## config.mk

```make
export PLATFORM = asap7
export DESIGN_NAME = axi_write_master
export DESIGN_NICKNAME = d
export VERILOG_FILES = /design/src/rtl/axi_write_master.sv
export SDC_FILE = /design/constraint.sdc
export NUM_CORES = 1
export LEC_CHECK = 0
export BUFFER_PORTS_ARGS = -buffer_cell BUFx2_ASAP7_75t_R
export CAP_MARGIN = 20
export CORE_MARGIN = 1.5
export CORE_UTILIZATION = 45
export CORNER = BC
export DETAILED_ROUTE_END_ITERATION = 10
export PLACE_DENSITY_LB_ADDON = 0.05
export SYNTH_ARGS = -nofsm -noshare
export SYNTH_HDL_FRONTEND = slang
export SYNTH_SLANG_ARGS = --single-unit
```

## constraint.sdc

```tcl
# times in ps, capacitances in fF
create_clock -name ACLK -period 290 [get_ports ACLK]
set_input_delay 58 -clock ACLK [delete_from_list [all_inputs] [get_ports ACLK]]
set_output_delay 58 -clock ACLK [all_outputs]
set_load 2 [all_outputs]
```

## src/rtl/axi_write_master.sv

```systemverilog
// AXI3-style single-burst write initiator: takes one command plus a device data
// stream, issues AW, streams AWLEN+1 W beats, then collects and reports B.
module axi_write_master #(
  parameter int buswidth = 32
) (
  input  logic                ACLK,
  input  logic                ARESETn,
  // device command side
  input  logic                cmd_valid,
  output logic                cmd_ready,
  input  logic [3:0]          cmd_id,
  input  logic [31:0]         cmd_addr,
  input  logic [3:0]          cmd_len,
  input  logic [2:0]          cmd_size,
  input  logic [1:0]          cmd_burst,
  // device data side
  input  logic [buswidth-1:0] wdata_in,
  input  logic                wdata_valid,
  output logic                wdata_ready,
  // completion report
  output logic                done,
  output logic [1:0]          done_resp,
  output logic                id_err,
  // AW channel
  output logic [3:0]          AWID,
  output logic [31:0]         AWADDR,
  output logic [3:0]          AWLEN,
  output logic [2:0]          AWSIZE,
  output logic [1:0]          AWBURST,
  output logic [1:0]          AWLOCK,
  output logic [3:0]          AWCACHE,
  output logic [2:0]          AWPROT,
  output logic                AWVALID,
  input  logic                AWREADY,
  // W channel
  output logic [3:0]          WID,
  output logic [buswidth-1:0] WDATA,
  output logic [3:0]          WSTRB,
  output logic                WLAST,
  output logic                WVALID,
  input  logic                WREADY,
  // B channel
  input  logic [3:0]          BID,
  input  logic [1:0]          BRESP,
  input  logic                BVALID,
  output logic                BREADY
);

  typedef enum logic [1:0] {IDLE, ADDR, DATA, RESP} state_t;

  state_t     state;
  logic [4:0] sent;   // device beats loaded into the W register
  logic [4:0] acked;  // W handshakes completed
  logic       load;
  logic       w_hs;

  assign cmd_ready   = (state == IDLE);
  // The W output register can take a new beat when empty or draining this cycle.
  assign wdata_ready = (state == DATA) && (sent <= {1'b0, AWLEN}) && (!WVALID || WREADY);
  assign load        = wdata_valid && wdata_ready;
  assign w_hs        = WVALID && WREADY;

  assign AWLOCK  = 2'b00;
  assign AWCACHE = 4'h0;
  assign AWPROT  = 3'b000;
  assign WID     = AWID;
  assign WSTRB   = 4'hF;

  // NOTE: all state uses non-blocking assignments and a synchronous reset so
  // every register samples the same pre-edge values and reset needs a clock.
  always_ff @(posedge ACLK) begin
    if (!ARESETn) begin
      state     <= IDLE;
      sent      <= '0;
      acked     <= '0;
      AWID      <= '0;
      AWADDR    <= '0;
      AWLEN     <= '0;
      AWSIZE    <= '0;
      AWBURST   <= '0;
      AWVALID   <= 1'b0;
      WDATA     <= '0;
      WVALID    <= 1'b0;
      WLAST     <= 1'b0;
      BREADY    <= 1'b0;
      done      <= 1'b0;
      done_resp <= 2'b00;
      id_err    <= 1'b0;
    end else begin
      done <= 1'b0;
      case (state)
        IDLE: begin
          if (cmd_valid) begin
            AWID    <= cmd_id;
            AWADDR  <= cmd_addr;
            AWLEN   <= cmd_len;
            AWSIZE  <= cmd_size;
            AWBURST <= cmd_burst;
            AWVALID <= 1'b1;
            sent    <= '0;
            acked   <= '0;
            state   <= ADDR;
          end
        end
        ADDR: begin
          if (AWREADY) begin
            AWVALID <= 1'b0;
            state   <= DATA;
          end
        end
        DATA: begin
          if (load) begin
            WDATA  <= wdata_in;
            WVALID <= 1'b1;
            WLAST  <= (sent == {1'b0, AWLEN});
            sent   <= sent + 5'd1;
          end else if (w_hs) begin
            WVALID <= 1'b0;
            WLAST  <= 1'b0;
          end
          if (w_hs) begin
            acked <= acked + 5'd1;
            // No load can coincide with the final handshake: sent is past AWLEN.
            if (WLAST) begin
              BREADY <= 1'b1;
              state  <= RESP;
            end
          end
        end
        RESP: begin
          if (BVALID) begin
            done      <= 1'b1;
            done_resp <= BRESP;
            id_err    <= (BID != AWID);
            BREADY    <= 1'b0;
            state     <= IDLE;
          end
        end
        default: state <= IDLE;
      endcase
    end
  end

endmodule

```

# Word level (Yosys, flattened, before mapping)
# Cells that the tools add are included.
# totals
ff_bits	92
mem_bits_ro	0
ramBits	0
elab_cells	68
out_inout_bits	104
latch_bits	0
in_bits	90
n_memories	0
# classes
multipliers	0
add_sub_neg	1
n_mux	20
div_mod_pow	0
order_cmp	1
n_bitwise	0
n_eq_ne	11
n_shift	0
reduce_logical	20
# ops
operator	count
2-bit != test (second input constant)	6
2-bit 2-to-1 mux	5
5-bit 2-to-1 mux	2
5-bit case mux with 2 select lines	1
2-bit AND reduction	5
1-bit 2-to-1 mux	9
2-bit case mux with 4 select lines	1
2-bit nonzero test	4
3-bit AND reduction	2
5-bit by 1-bit adder with 5-bit output (second input constant)	1
5-bit by 4-bit equality test with 1-bit output	1
5-bit by 4-bit less-or-equal comparator with 1-bit output	1
5-bit AND reduction	1
2-bit equality test (second input constant)	2
1-bit logical AND	4
4-bit != test	1
1-bit case mux with 2 select lines	2
4-bit AND reduction	1
2-bit by 1-bit equality test with 1-bit output (second input constant)	1
2-bit zero test	1
1-bit zero test	1
1-bit logical OR	1

# Longest topological paths before layout
# Gate-level depths: netlist of the first run.
# depth
depth_word	6
ltp_mapped	7
mapped_depth_nobuf	6

# Least setup slack after synthesis of the first run
# No wires, ideal clock.
# synth_path
path_kind	reg2reg
startpoint	register sent[0]
endpoint	register WDATA[0]
required_time_ps	279.9
slack_ps	72.9
arrival_ps	207.0
period_less_slack_ps	217.1
stages_incl_launch_ff	8
setup_ps	10.1
path_buffers	1
cell_sequence	DFFHQNx1 > XNOR2x2 > AND3x1 > AND4x2 > OAI21x1 > BUFx6f > OR2x4 > OA211x2
# synth_between
elab_chain_cells	5
# synth_rtl
element	line	rtl
start: declaration	52	logic [4:0] sent;
start signal: assignment	116	sent <= sent + 5'd1;
5-bit by 4-bit less-or-equal comparator with 1-bit output	59	assign wdata_ready = (state == DATA) && (sent <= {1'b0, AWLEN}) && (!WVALID || WREADY);
1-bit logical AND (2 in series)	59	
1-bit logical AND	60	assign load = wdata_valid && wdata_ready;
2-bit AND reduction (no line)	-	
end signal: assignment	113	WDATA <= wdata_in;
end: declaration	37	output logic [buswidth-1:0] WDATA,
# No other way between the ends.
# A chain may end at the register's enable or synchronous reset.

# Worst setup path in the final report of the first run
# layout_path
startpoint	register sent[0]
endpoint	output port wdata_ready
# layout_between
elab_chain_cells	3
# layout_rtl
element	line	rtl
5-bit by 4-bit less-or-equal comparator with 1-bit output	59	
1-bit logical AND (2 in series)	59	
end: declaration	19	output logic wdata_ready,
# No other way between the ends.

==> impl_metrics.csv, run 1 <==
group,metric,value,unit
place,place_hpwl,1060,um
cells_and_area,fin_cells,705,
synth,ys_ff_latch,92,
place,numPortBuffers,180,
timing,skew,2.55,ps
timing,fin_hold_ws,28.6,ps
cells_and_area,antenna_cells,0,
critical_path,cpPeakStageDelay,55,ps
min_path,min-delay-start,"cmd_addr[4]",
routing,firstDrtPassIters,4,
clock_tree,cts_tree,"done",
die,io_pins,194,
timing,report.final.hold_viol_count,0,
timing,setup_violations,0,
critical_path,critPathArrivalTime,219,ps
clock_tree,clk_latency,47,ps
power,power.total,0.00102,W
global_route,grt_pass1_wl,2190,um
cells_and_area,final_common_cell,"BUFx2",
power,power_leakage,46.8,nW
synth,netlist.area_leader.share,0.458,
die,initial_utilization,0.466,
timing,drv_slew,0,
clock_tree,cts_inserted_buffers,9,
die,rows,41,
clock_tree,postCtsSetupRepairBufs,0,
timing,fin_crit_sh,0.954,
critical_path,path_buf_inv,1,
job,cap_viol_max_count,0,
critical_path,reg2reg_slack,42,ps
die,dieArea,208,um^2
synth,synth-seq-area-share,0.458,
synth,yosysWarnings,1,
critical_path,crit_path_end_kind,"output port",
timing,fmaxAchievable,3.62,GHz
global_route,grt_max_degree,55,
critical_path,slowest_stage,"DFFHQNx1",
timing,min_period,277,ps
cells_and_area,final_util,0.579,
place,gp_congestion,0.540,
routing,detail_route.wl_per_cell,2.00,um
min_path,holdCritPathClass,"in -> reg",
die,die_w,14.4,um
clock_tree,cts_hold_buffers,0,
clock_tree,htreeDepth,3,
routing,drc,0,
min_path,hold_depth,2,
clock_tree,clock_path_buffers,2,
timing,relSlewSlack,0.606,
clock_tree,cts_resized,0,
synth,synthCells,462,
global_route,grt_pass1_vias,4338,
synth,syn_area,58.5,um^2
critical_path,crit_type,"reg -> out",
routing,num_vias,4559,
global_route,grtUsageTotal,0.0814,
timing,tightest_slew,126,ps
cells_and_area,fin_nets,711,
critical_path,worstRegToRegCells,7,
synth,yosysUniqueCellTypes,29,
global_route,overflow,0,
cells_and_area,syn_to_final_growth,24.2,%
clock_tree,clk_pin_slew,19,ps
routing,drt_wl_total,1410,um
critical_path,crit_family,"flip-flops",
synth,synthTopCellsByArea,"DFFHQNx1, OA211x2, AO21x1",
power,peakVddDrop,4.17,mV
run_status,status,"finished clean",
die,core,126,um^2
routing,drt_first_iter_violations,109,
routing,final_antenna_net_count,0,
critical_path,crit_chain,"XNOR2x2, AND3x1, AND4x2, OA211x2, BUFx2",
critical_path,path_max_fanout,7,
clock_tree,clockRootBuffer,"BUFx4",
clock_tree,cts_sinks,92,
synth,avgSynthCellArea,0.127,um^2
critical_path,start_kind,"flop",
die,die_h,14.4,um
critical_path,crit_required,232,ps
timing,fin_tns_setup,0,ps
power,power_density,14100,nW/um^2
critical_path,reg2reg_to,"WDATA[3]",
synth,yosysTopAreaCell,"DFFHQNx1",
critical_path,regToRegStartpoint,"sent[0]",
cells_and_area,drive_gt1_frac,0.551,
cells_and_area,layout_common_cells,"BUFx2, INVx1, DFFHQNx1, OA211x2, AO21x1",
min_path,holdPathEnd,"AWADDR[4]",
routing,drt-vias-per-instance,6.47,
timing,rsz0062_at_grt,"no",
place,placed_cells,692,
## per-layer routing
metal  track usage  wire length, um  vias up
M2           0.172              541     2281
M3           0.135              574      323
M1               -                -     1819
M6               0                0        0
M4          0.0417              149      136
M7               0                0        -
M5          0.0587              146        0
## state kept, by name, summed over array words and instances (netlist names)
register	count
WLAST	1
AWVALID	1
WVALID	1
WDATA	32
AWADDR	32
done_resp	2
AWSIZE	3
BREADY	1
AWLEN	4
sent	5
done	1
id_err	1
AWBURST	2
AWID	4
state	2
## cell families (layout without fill, tap and decap cells)
kind of cell              count (synthesis)  count (layout)  share of synthesized area
AOI/OAI and AO/OA                       155             155                      0.284
buffers and inverters                   143             293                      0.133
DFF                                      92              92                      0.458
and+or+nand+nor                          63              63                      0.103
xor gates and xnor gates                  7               7                     0.0194
other                                     2              13                    0.00149
## where the power goes
part / leakage (nW) / internal (W) / switching [W]
Clock: 0.859 / 0.0000920 / 0.000146
Sequential: 15.0 / 0.000524 / 0.0000131
Combinational: 30.9 / 0.000132 / 0.000115
## worst max-delay path by stage
stage / startpoint / end / slack, ps / depth (start not counted)
3_3_place_gp: sent[0] / WDATA[3] / 48 / 7
6_report: sent[0] / wdata_ready / 13 / 5
4_1_cts: sent[0] / wdata_ready / 13 / 5
2_1_floorplan: sent[0] / WDATA[0] / 73 / 7
5_1_grt: sent[0] / wdata_ready / 6 / 5
3_5_place_dp: state[1] / WDATA[3] / 46 / 7
## cell usage after synthesis
library cell   n
AND2x2         7
AND3x1         7
AND4x1         2
AND4x2         1
AND5x1         1
AO21x1        50
AO22x1         1
AO32x1         6
AOI211x1       1
AOI21x1        1
AOI221x1       1
BUFx2         47
BUFx3          2
BUFx6f         1
DFFHQNx1      92
INVx1         93
NAND2x1        7
NOR2x1         1
OA211x2       84
OA21x2         9
OAI21x1        2
OR2x2         23
OR2x4         12
OR3x4          1
OR5x1          1
TIEHIx1        1
TIELOx1        1
XNOR2x1        1
XNOR2x2        6
## area by class of cell
class	count	area, um^2
clock buffers	13	1.21
fillers	744	52.8
inverters	93	4.07
multi-input cells	225	23.8
flip-flops and latches	92	26.8
well taps	82	2.39
tie cells	13	0.569
repair buffers	187	13.9
## worst register-to-register path: cells and delay by family, from the launching register on
kind	cells	stage delay (ps)
flops	1	55
compound gates	2	50
buf+inv	1	26
xor+xnor	1	28
simple gates	3	89
## metrics by stage
stage	instance area [um^2]	setup slack, ps
3_3_place_gp	71.5	48.4
4_1_cts	72.7	12.6
3_5_place_dp	71.5	46.3
2_1_floorplan	59.0	72.9
5_1_grt	72.7	6.15
6_report	72.7	13.4
No activity file was read; power rests on OpenSTA's default activity.
==> run 2, diff against run 1 <==
- CELL_PAD_IN_SITES_DETAIL_PLACEMENT: default -> 0
- CELL_PAD_IN_SITES_GLOBAL_PLACEMENT: default -> 1
- CORE_UTILIZATION: 45 -> 37
==> impl_metrics.csv, run 2 (synthesis gave the netlist of run 1 again) <==
group,metric,value,unit
cells_and_area,syn_to_final_growth,25.8,%
cells_and_area,fin_nets,712,
timing,report.final.hold_viol_count,0,
timing,fmaxAchievable,3.62,GHz
cells_and_area,drive_gt1_frac,0.553,
cells_and_area,layout_common_cells,"BUFx2, INVx1, DFFHQNx1, OA211x2, AO21x1",
clock_tree,cts_hold_buffers,0,
clock_tree,postCtsSetupRepairBufs,0,
clock_tree,cts_tree,"done",
power,comb_power_share,0.233,
critical_path,crit_type,"reg -> out",
global_route,overflow,0,
cells_and_area,reg_top3,"AWADDR x32, WDATA x32, sent x5",
critical_path,crit_required,232,ps
routing,final_antenna_net_count,0,
clock_tree,htreeDepth,3,
critical_path,start_kind,"flop",
min_path,holdCritPathClass,"in -> reg",
critical_path,slowest_stage,"DFFHQNx1",
clock_tree,clockRootBuffer,"BUFx4",
global_route,grt_max_degree,47,
timing,setup_violations,0,
cells_and_area,antenna_cells,0,
die,initial_utilization,0.376,
routing,drc,0,
power,pwr-share-clk,0.268,
routing,drt_wl_total,1470,um
clock_tree,cts_sinks,92,
timing,drv_slew,0,
power,power.share.sequential,0.499,
die,dieArea,243,um^2
global_route,grt_pass1_wl,2290,um
clock_tree,clk_latency,48,ps
die,core,156,um^2
timing,fin_crit_sh,0.954,
place,gp_congestion,0.557,
clock_tree,clock_path_buffers,2,
timing,fin_tns_setup,0,ps
routing,drt_first_iter_violations,110,
routing,detail_route.wl_per_cell,2.05,um
job,cap_viol_max_count,0,
power,power_leakage,47.4,nW
die,rows,46,
routing,highest_layer,"M5",
timing,rsz0062_at_grt,"no",
cells_and_area,final_common_cell,"BUFx2",
routing,route.m4.wl,155,um
power,power_density,14600,nW/um^2
routing,dr_wl_m3,600,um
routing,firstDrtPassIters,3,
die,die_w,15.6,um
place,numPortBuffers,180,
global_route,grtUsageTotal,0.0735,
routing,num_vias,4595,
timing,min_period,277,ps
clock_tree,clk_pin_slew,21,ps
critical_path,path_max_fanout,7,
timing,fin_hold_ws,26.9,ps
critical_path,crit_chain,"XNOR2x2, AND3x1, AND4x2, OA211x2, BUFx2",
power,p_switching,0.000294,W
power,p_int,0.000780,W
clock_tree,cts_inserted_buffers,9,
global_route,grt_pass1_vias,4374,
clock_tree,cts_resized,0,
timing,skew,2.60,ps
critical_path,cpPeakStageDelay,54,ps
timing,relSlewSlack,0.655,
routing,drt-vias-per-instance,6.39,
timing,tightest_slew,111,ps
power,swShare,0.274,
place,place_hpwl,1090,um
critical_path,crit_path_end_kind,"output port",
power,peakVddDrop,3.79,mV
die,io_pins,194,
die,die_h,15.6,um
routing,m2_length,582,um
run_status,status,"finished clean",
critical_path,critPathArrivalTime,219,ps
run 2: cell types whose count changed in the layout (fill, tap and decap cells not counted), sizes merged:
cell,change
BUF,+1
INV,+3
run 2: critical path: cells and delay by family (launching register included):
kind                   cells  cell delay, ps
XOR/XNOR                   1              27
buffers and inverters      1              16
flip-flops                 1              54
AND/OR/NAND/NOR            2              49
AO/OA/AOI/OAI              1              22
run 2: power groups by stage:
stage	registers, W	logic, W	clock network, W
3_5_place_dp	0.000555	0.000251	0
2_1_floorplan	0.000553	0.000180	0
4_1_cts	0.000536	0.000252	0.000294
6_report	0.000536	0.000250	0.000288
5_1_grt	0.000537	0.000263	0.000309
3_3_place_gp	0.000555	0.000251	0
run 2: metrics by stage:
step | total power [W] | utilization | area (um^2) | cells | worst slack, ps
after floorplan | 0.000733 | - | 59.0 | 473 | 72.9
after global placement | 0.000805 | 0.462 | 72.0 | 703 | 51.4
after detailed placement | 0.000806 | 0.462 | 72.0 | 703 | 50.8
after CTS | 0.00108 | 0.473 | 73.6 | 719 | 11.2
after global routing | 0.00111 | 0.473 | 73.6 | 719 | 4.80
final | 0.00107 | 0.473 | 73.6 | 719 | 13.4
run 2: layout make-up:
class	instances	area, um^2
Sequential cell	92	26.8
Tap cell	92	2.68
Timing Repair Buffer	188	14.0
Clock buffer	13	1.46
Clock inverter	3	0.219
Inverter	93	4.07
Fill cell	871	82.0
Multi-Input combinational cell	225	23.8
Tie cell	13	0.569
run 2: metal layers:
metal | vias up | GRT usage
M7 | - | 0
M4 | 124 | 0.0346
M2 | 2328 | 0.161
M1 | 1824 | -
M6 | 0 | 0
M5 | 0 | 0.0437
M3 | 319 | 0.125
run 2: final timing paths:
kind | start | to | slack [ps] | depth (start not counted)
worst min-delay path | cmd_addr[21] | AWADDR[21] | 27 | 2
worst max-delay path | sent[0] | wdata_ready | 13 | 5
worst max register to register | sent[0] | WVALID | 53 | 6
worst min register to register | AWVALID | AWVALID | 50 | 2
==> run 3, diff against run 2 <==
- CORE_MARGIN: 1.5 -> 0.5
==> impl_metrics.csv, run 3 (synthesis gave the netlist of run 1 again) <==
group,metric,value,unit
global_route,grtUsageTotal,0.0853,
cells_and_area,syn_to_final_growth,25.1,%
die,io_pins,194,
critical_path,crit_required,232,ps
clock_tree,cts_tree,"done",
global_route,grt_max_degree,54,
clock_tree,clockRootBuffer,"BUFx4",
timing,setup_violations,0,
timing,tightest_slew,130,ps
timing,drv_slew,0,
die,initial_utilization,0.376,
cells_and_area,layout_common_cells,"BUFx2, INVx1, DFFHQNx1, OA211x2, AO21x1",
global_route,grt_pass1_wl,2000,um
die,rows,46,
die,core,156,um^2
clock_tree,cts_sinks,92,
power,peakVddDrop,2.88,mV
routing,detail_route.wl_per_cell,1.78,um
timing,fin_crit_sh,0.946,
timing,fmaxAchievable,3.65,GHz
power,power_density,14100,nW/um^2
clock_tree,clk_latency,48,ps
clock_tree,cts_resized,0,
cells_and_area,fin_nets,712,
timing,min_period,274,ps
critical_path,critPathArrivalTime,216,ps
timing,fin_ws,15.7,ps
place,numPortBuffers,180,
place,gp_congestion,0.549,
job,cap_viol_max_count,0,
min_path,holdCritPathClass,"in -> reg",
routing,drt_first_iter_violations,87,
place,place_hpwl,915,um
routing,drc,0,
timing,rsz0062_at_grt,"no",
routing,firstDrtPassIters,3,
timing,fin_tns_setup,0,ps
routing,drt-vias-per-instance,6.33,
run_status,status,"finished clean",
cells_and_area,antenna_cells,0,
global_route,grt_pass1_vias,4433,
die,die_h,13.6,um
clock_tree,clk_pin_slew,20,ps
critical_path,crit_path_end_kind,"output port",
cells_and_area,final_common_cell,"BUFx2",
clock_tree,cts_hold_buffers,0,
timing,relSlewSlack,0.594,
clock_tree,clock_path_buffers,2,
die,dieArea,184,um^2
clock_tree,postCtsSetupRepairBufs,0,
timing,report.final.hold_viol_count,0,
clock_tree,cts_inserted_buffers,9,
place,post-place-ws,50.3,ps
timing,skew,2.64,ps
critical_path,start_kind,"flop",
cells_and_area,drive_gt1_frac,0.553,
die,die_w,13.6,um
clock_tree,htreeDepth,3,
cells_and_area,reg_top3,"AWADDR x32, WDATA x32, sent x5",
routing,final_antenna_net_count,0,
power,power_leakage,46.9,nW
routing,num_vias,4546,
global_route,overflow,0,
timing,fin_hold_ws,27.4,ps
critical_path,crit_type,"reg -> out",
routing,drt_wl_total,1280,um
critical_path,path_max_fanout,7,
[run 3: per-layer routing]
layer | share of wire | wire, um | up-vias | track usage
M3 | 0.42 | 534 | 284 | 0.148
M5 | 0.070 | 89 | 0 | 0.0445
M7 | 0 | 0 | - | 0
M2 | 0.41 | 529 | 2322 | 0.196
M6 | 0 | 0 | 0 | 0
M4 | 0.097 | 124 | 117 | 0.0346
M1 | - | - | 1823 | -
[run 3: cell type report]
class	instances	area [um^2]
sequential	92	26.8
inverter	93	4.07
tie	13	0.569
clock buffer	13	1.21
timing repair buffer	188	13.9
clock inverter	2	0.146
multi-input combinational	225	23.8
tap	92	2.68
fill	848	82.3
[run 3: worst max-delay path: stages (launching register included)]
cell      delay (ps)
DFFHQNx1          54
XNOR2x2           27
AND3x1            17
AND4x2            31
OA211x2           22
BUFx2             16
[run 3: worst paths after layout]
| kind | endpoint | startpoint | cells past startpoint | slack, ps |
|---|---|---|---|---|
| worst max-delay path | wdata_ready | sent[0] | 5 | 16 |
| worst min-delay path | AWADDR[11] | cmd_addr[11] | 2 | 27 |
| worst max register to register | sent[0] | state[1] | 6 | 54 |
| worst min register to register | AWVALID | AWVALID | 2 | 50 |
[run 3: stage by stage]
stage / instance area [um^2] / total power, W / instances / utilization
floorplan: 59.0 / 0.000733 / 473 / -
global placement: 71.9 / 0.000802 / 703 / 0.462
detailed placement: 71.9 / 0.000803 / 703 / 0.462
CTS: 73.2 / 0.00104 / 718 / 0.471
global route: 73.2 / 0.00107 / 718 / 0.471
finish: 73.2 / 0.00104 / 718 / 0.471
[run 3: power breakdown]
part / total, W / internal, W / switching [W]
sequential: 0.000536 / 0.000523 / 0.0000131
clock: 0.000252 / 0.0000956 / 0.000156
combinational: 0.000247 / 0.000132 / 0.000115
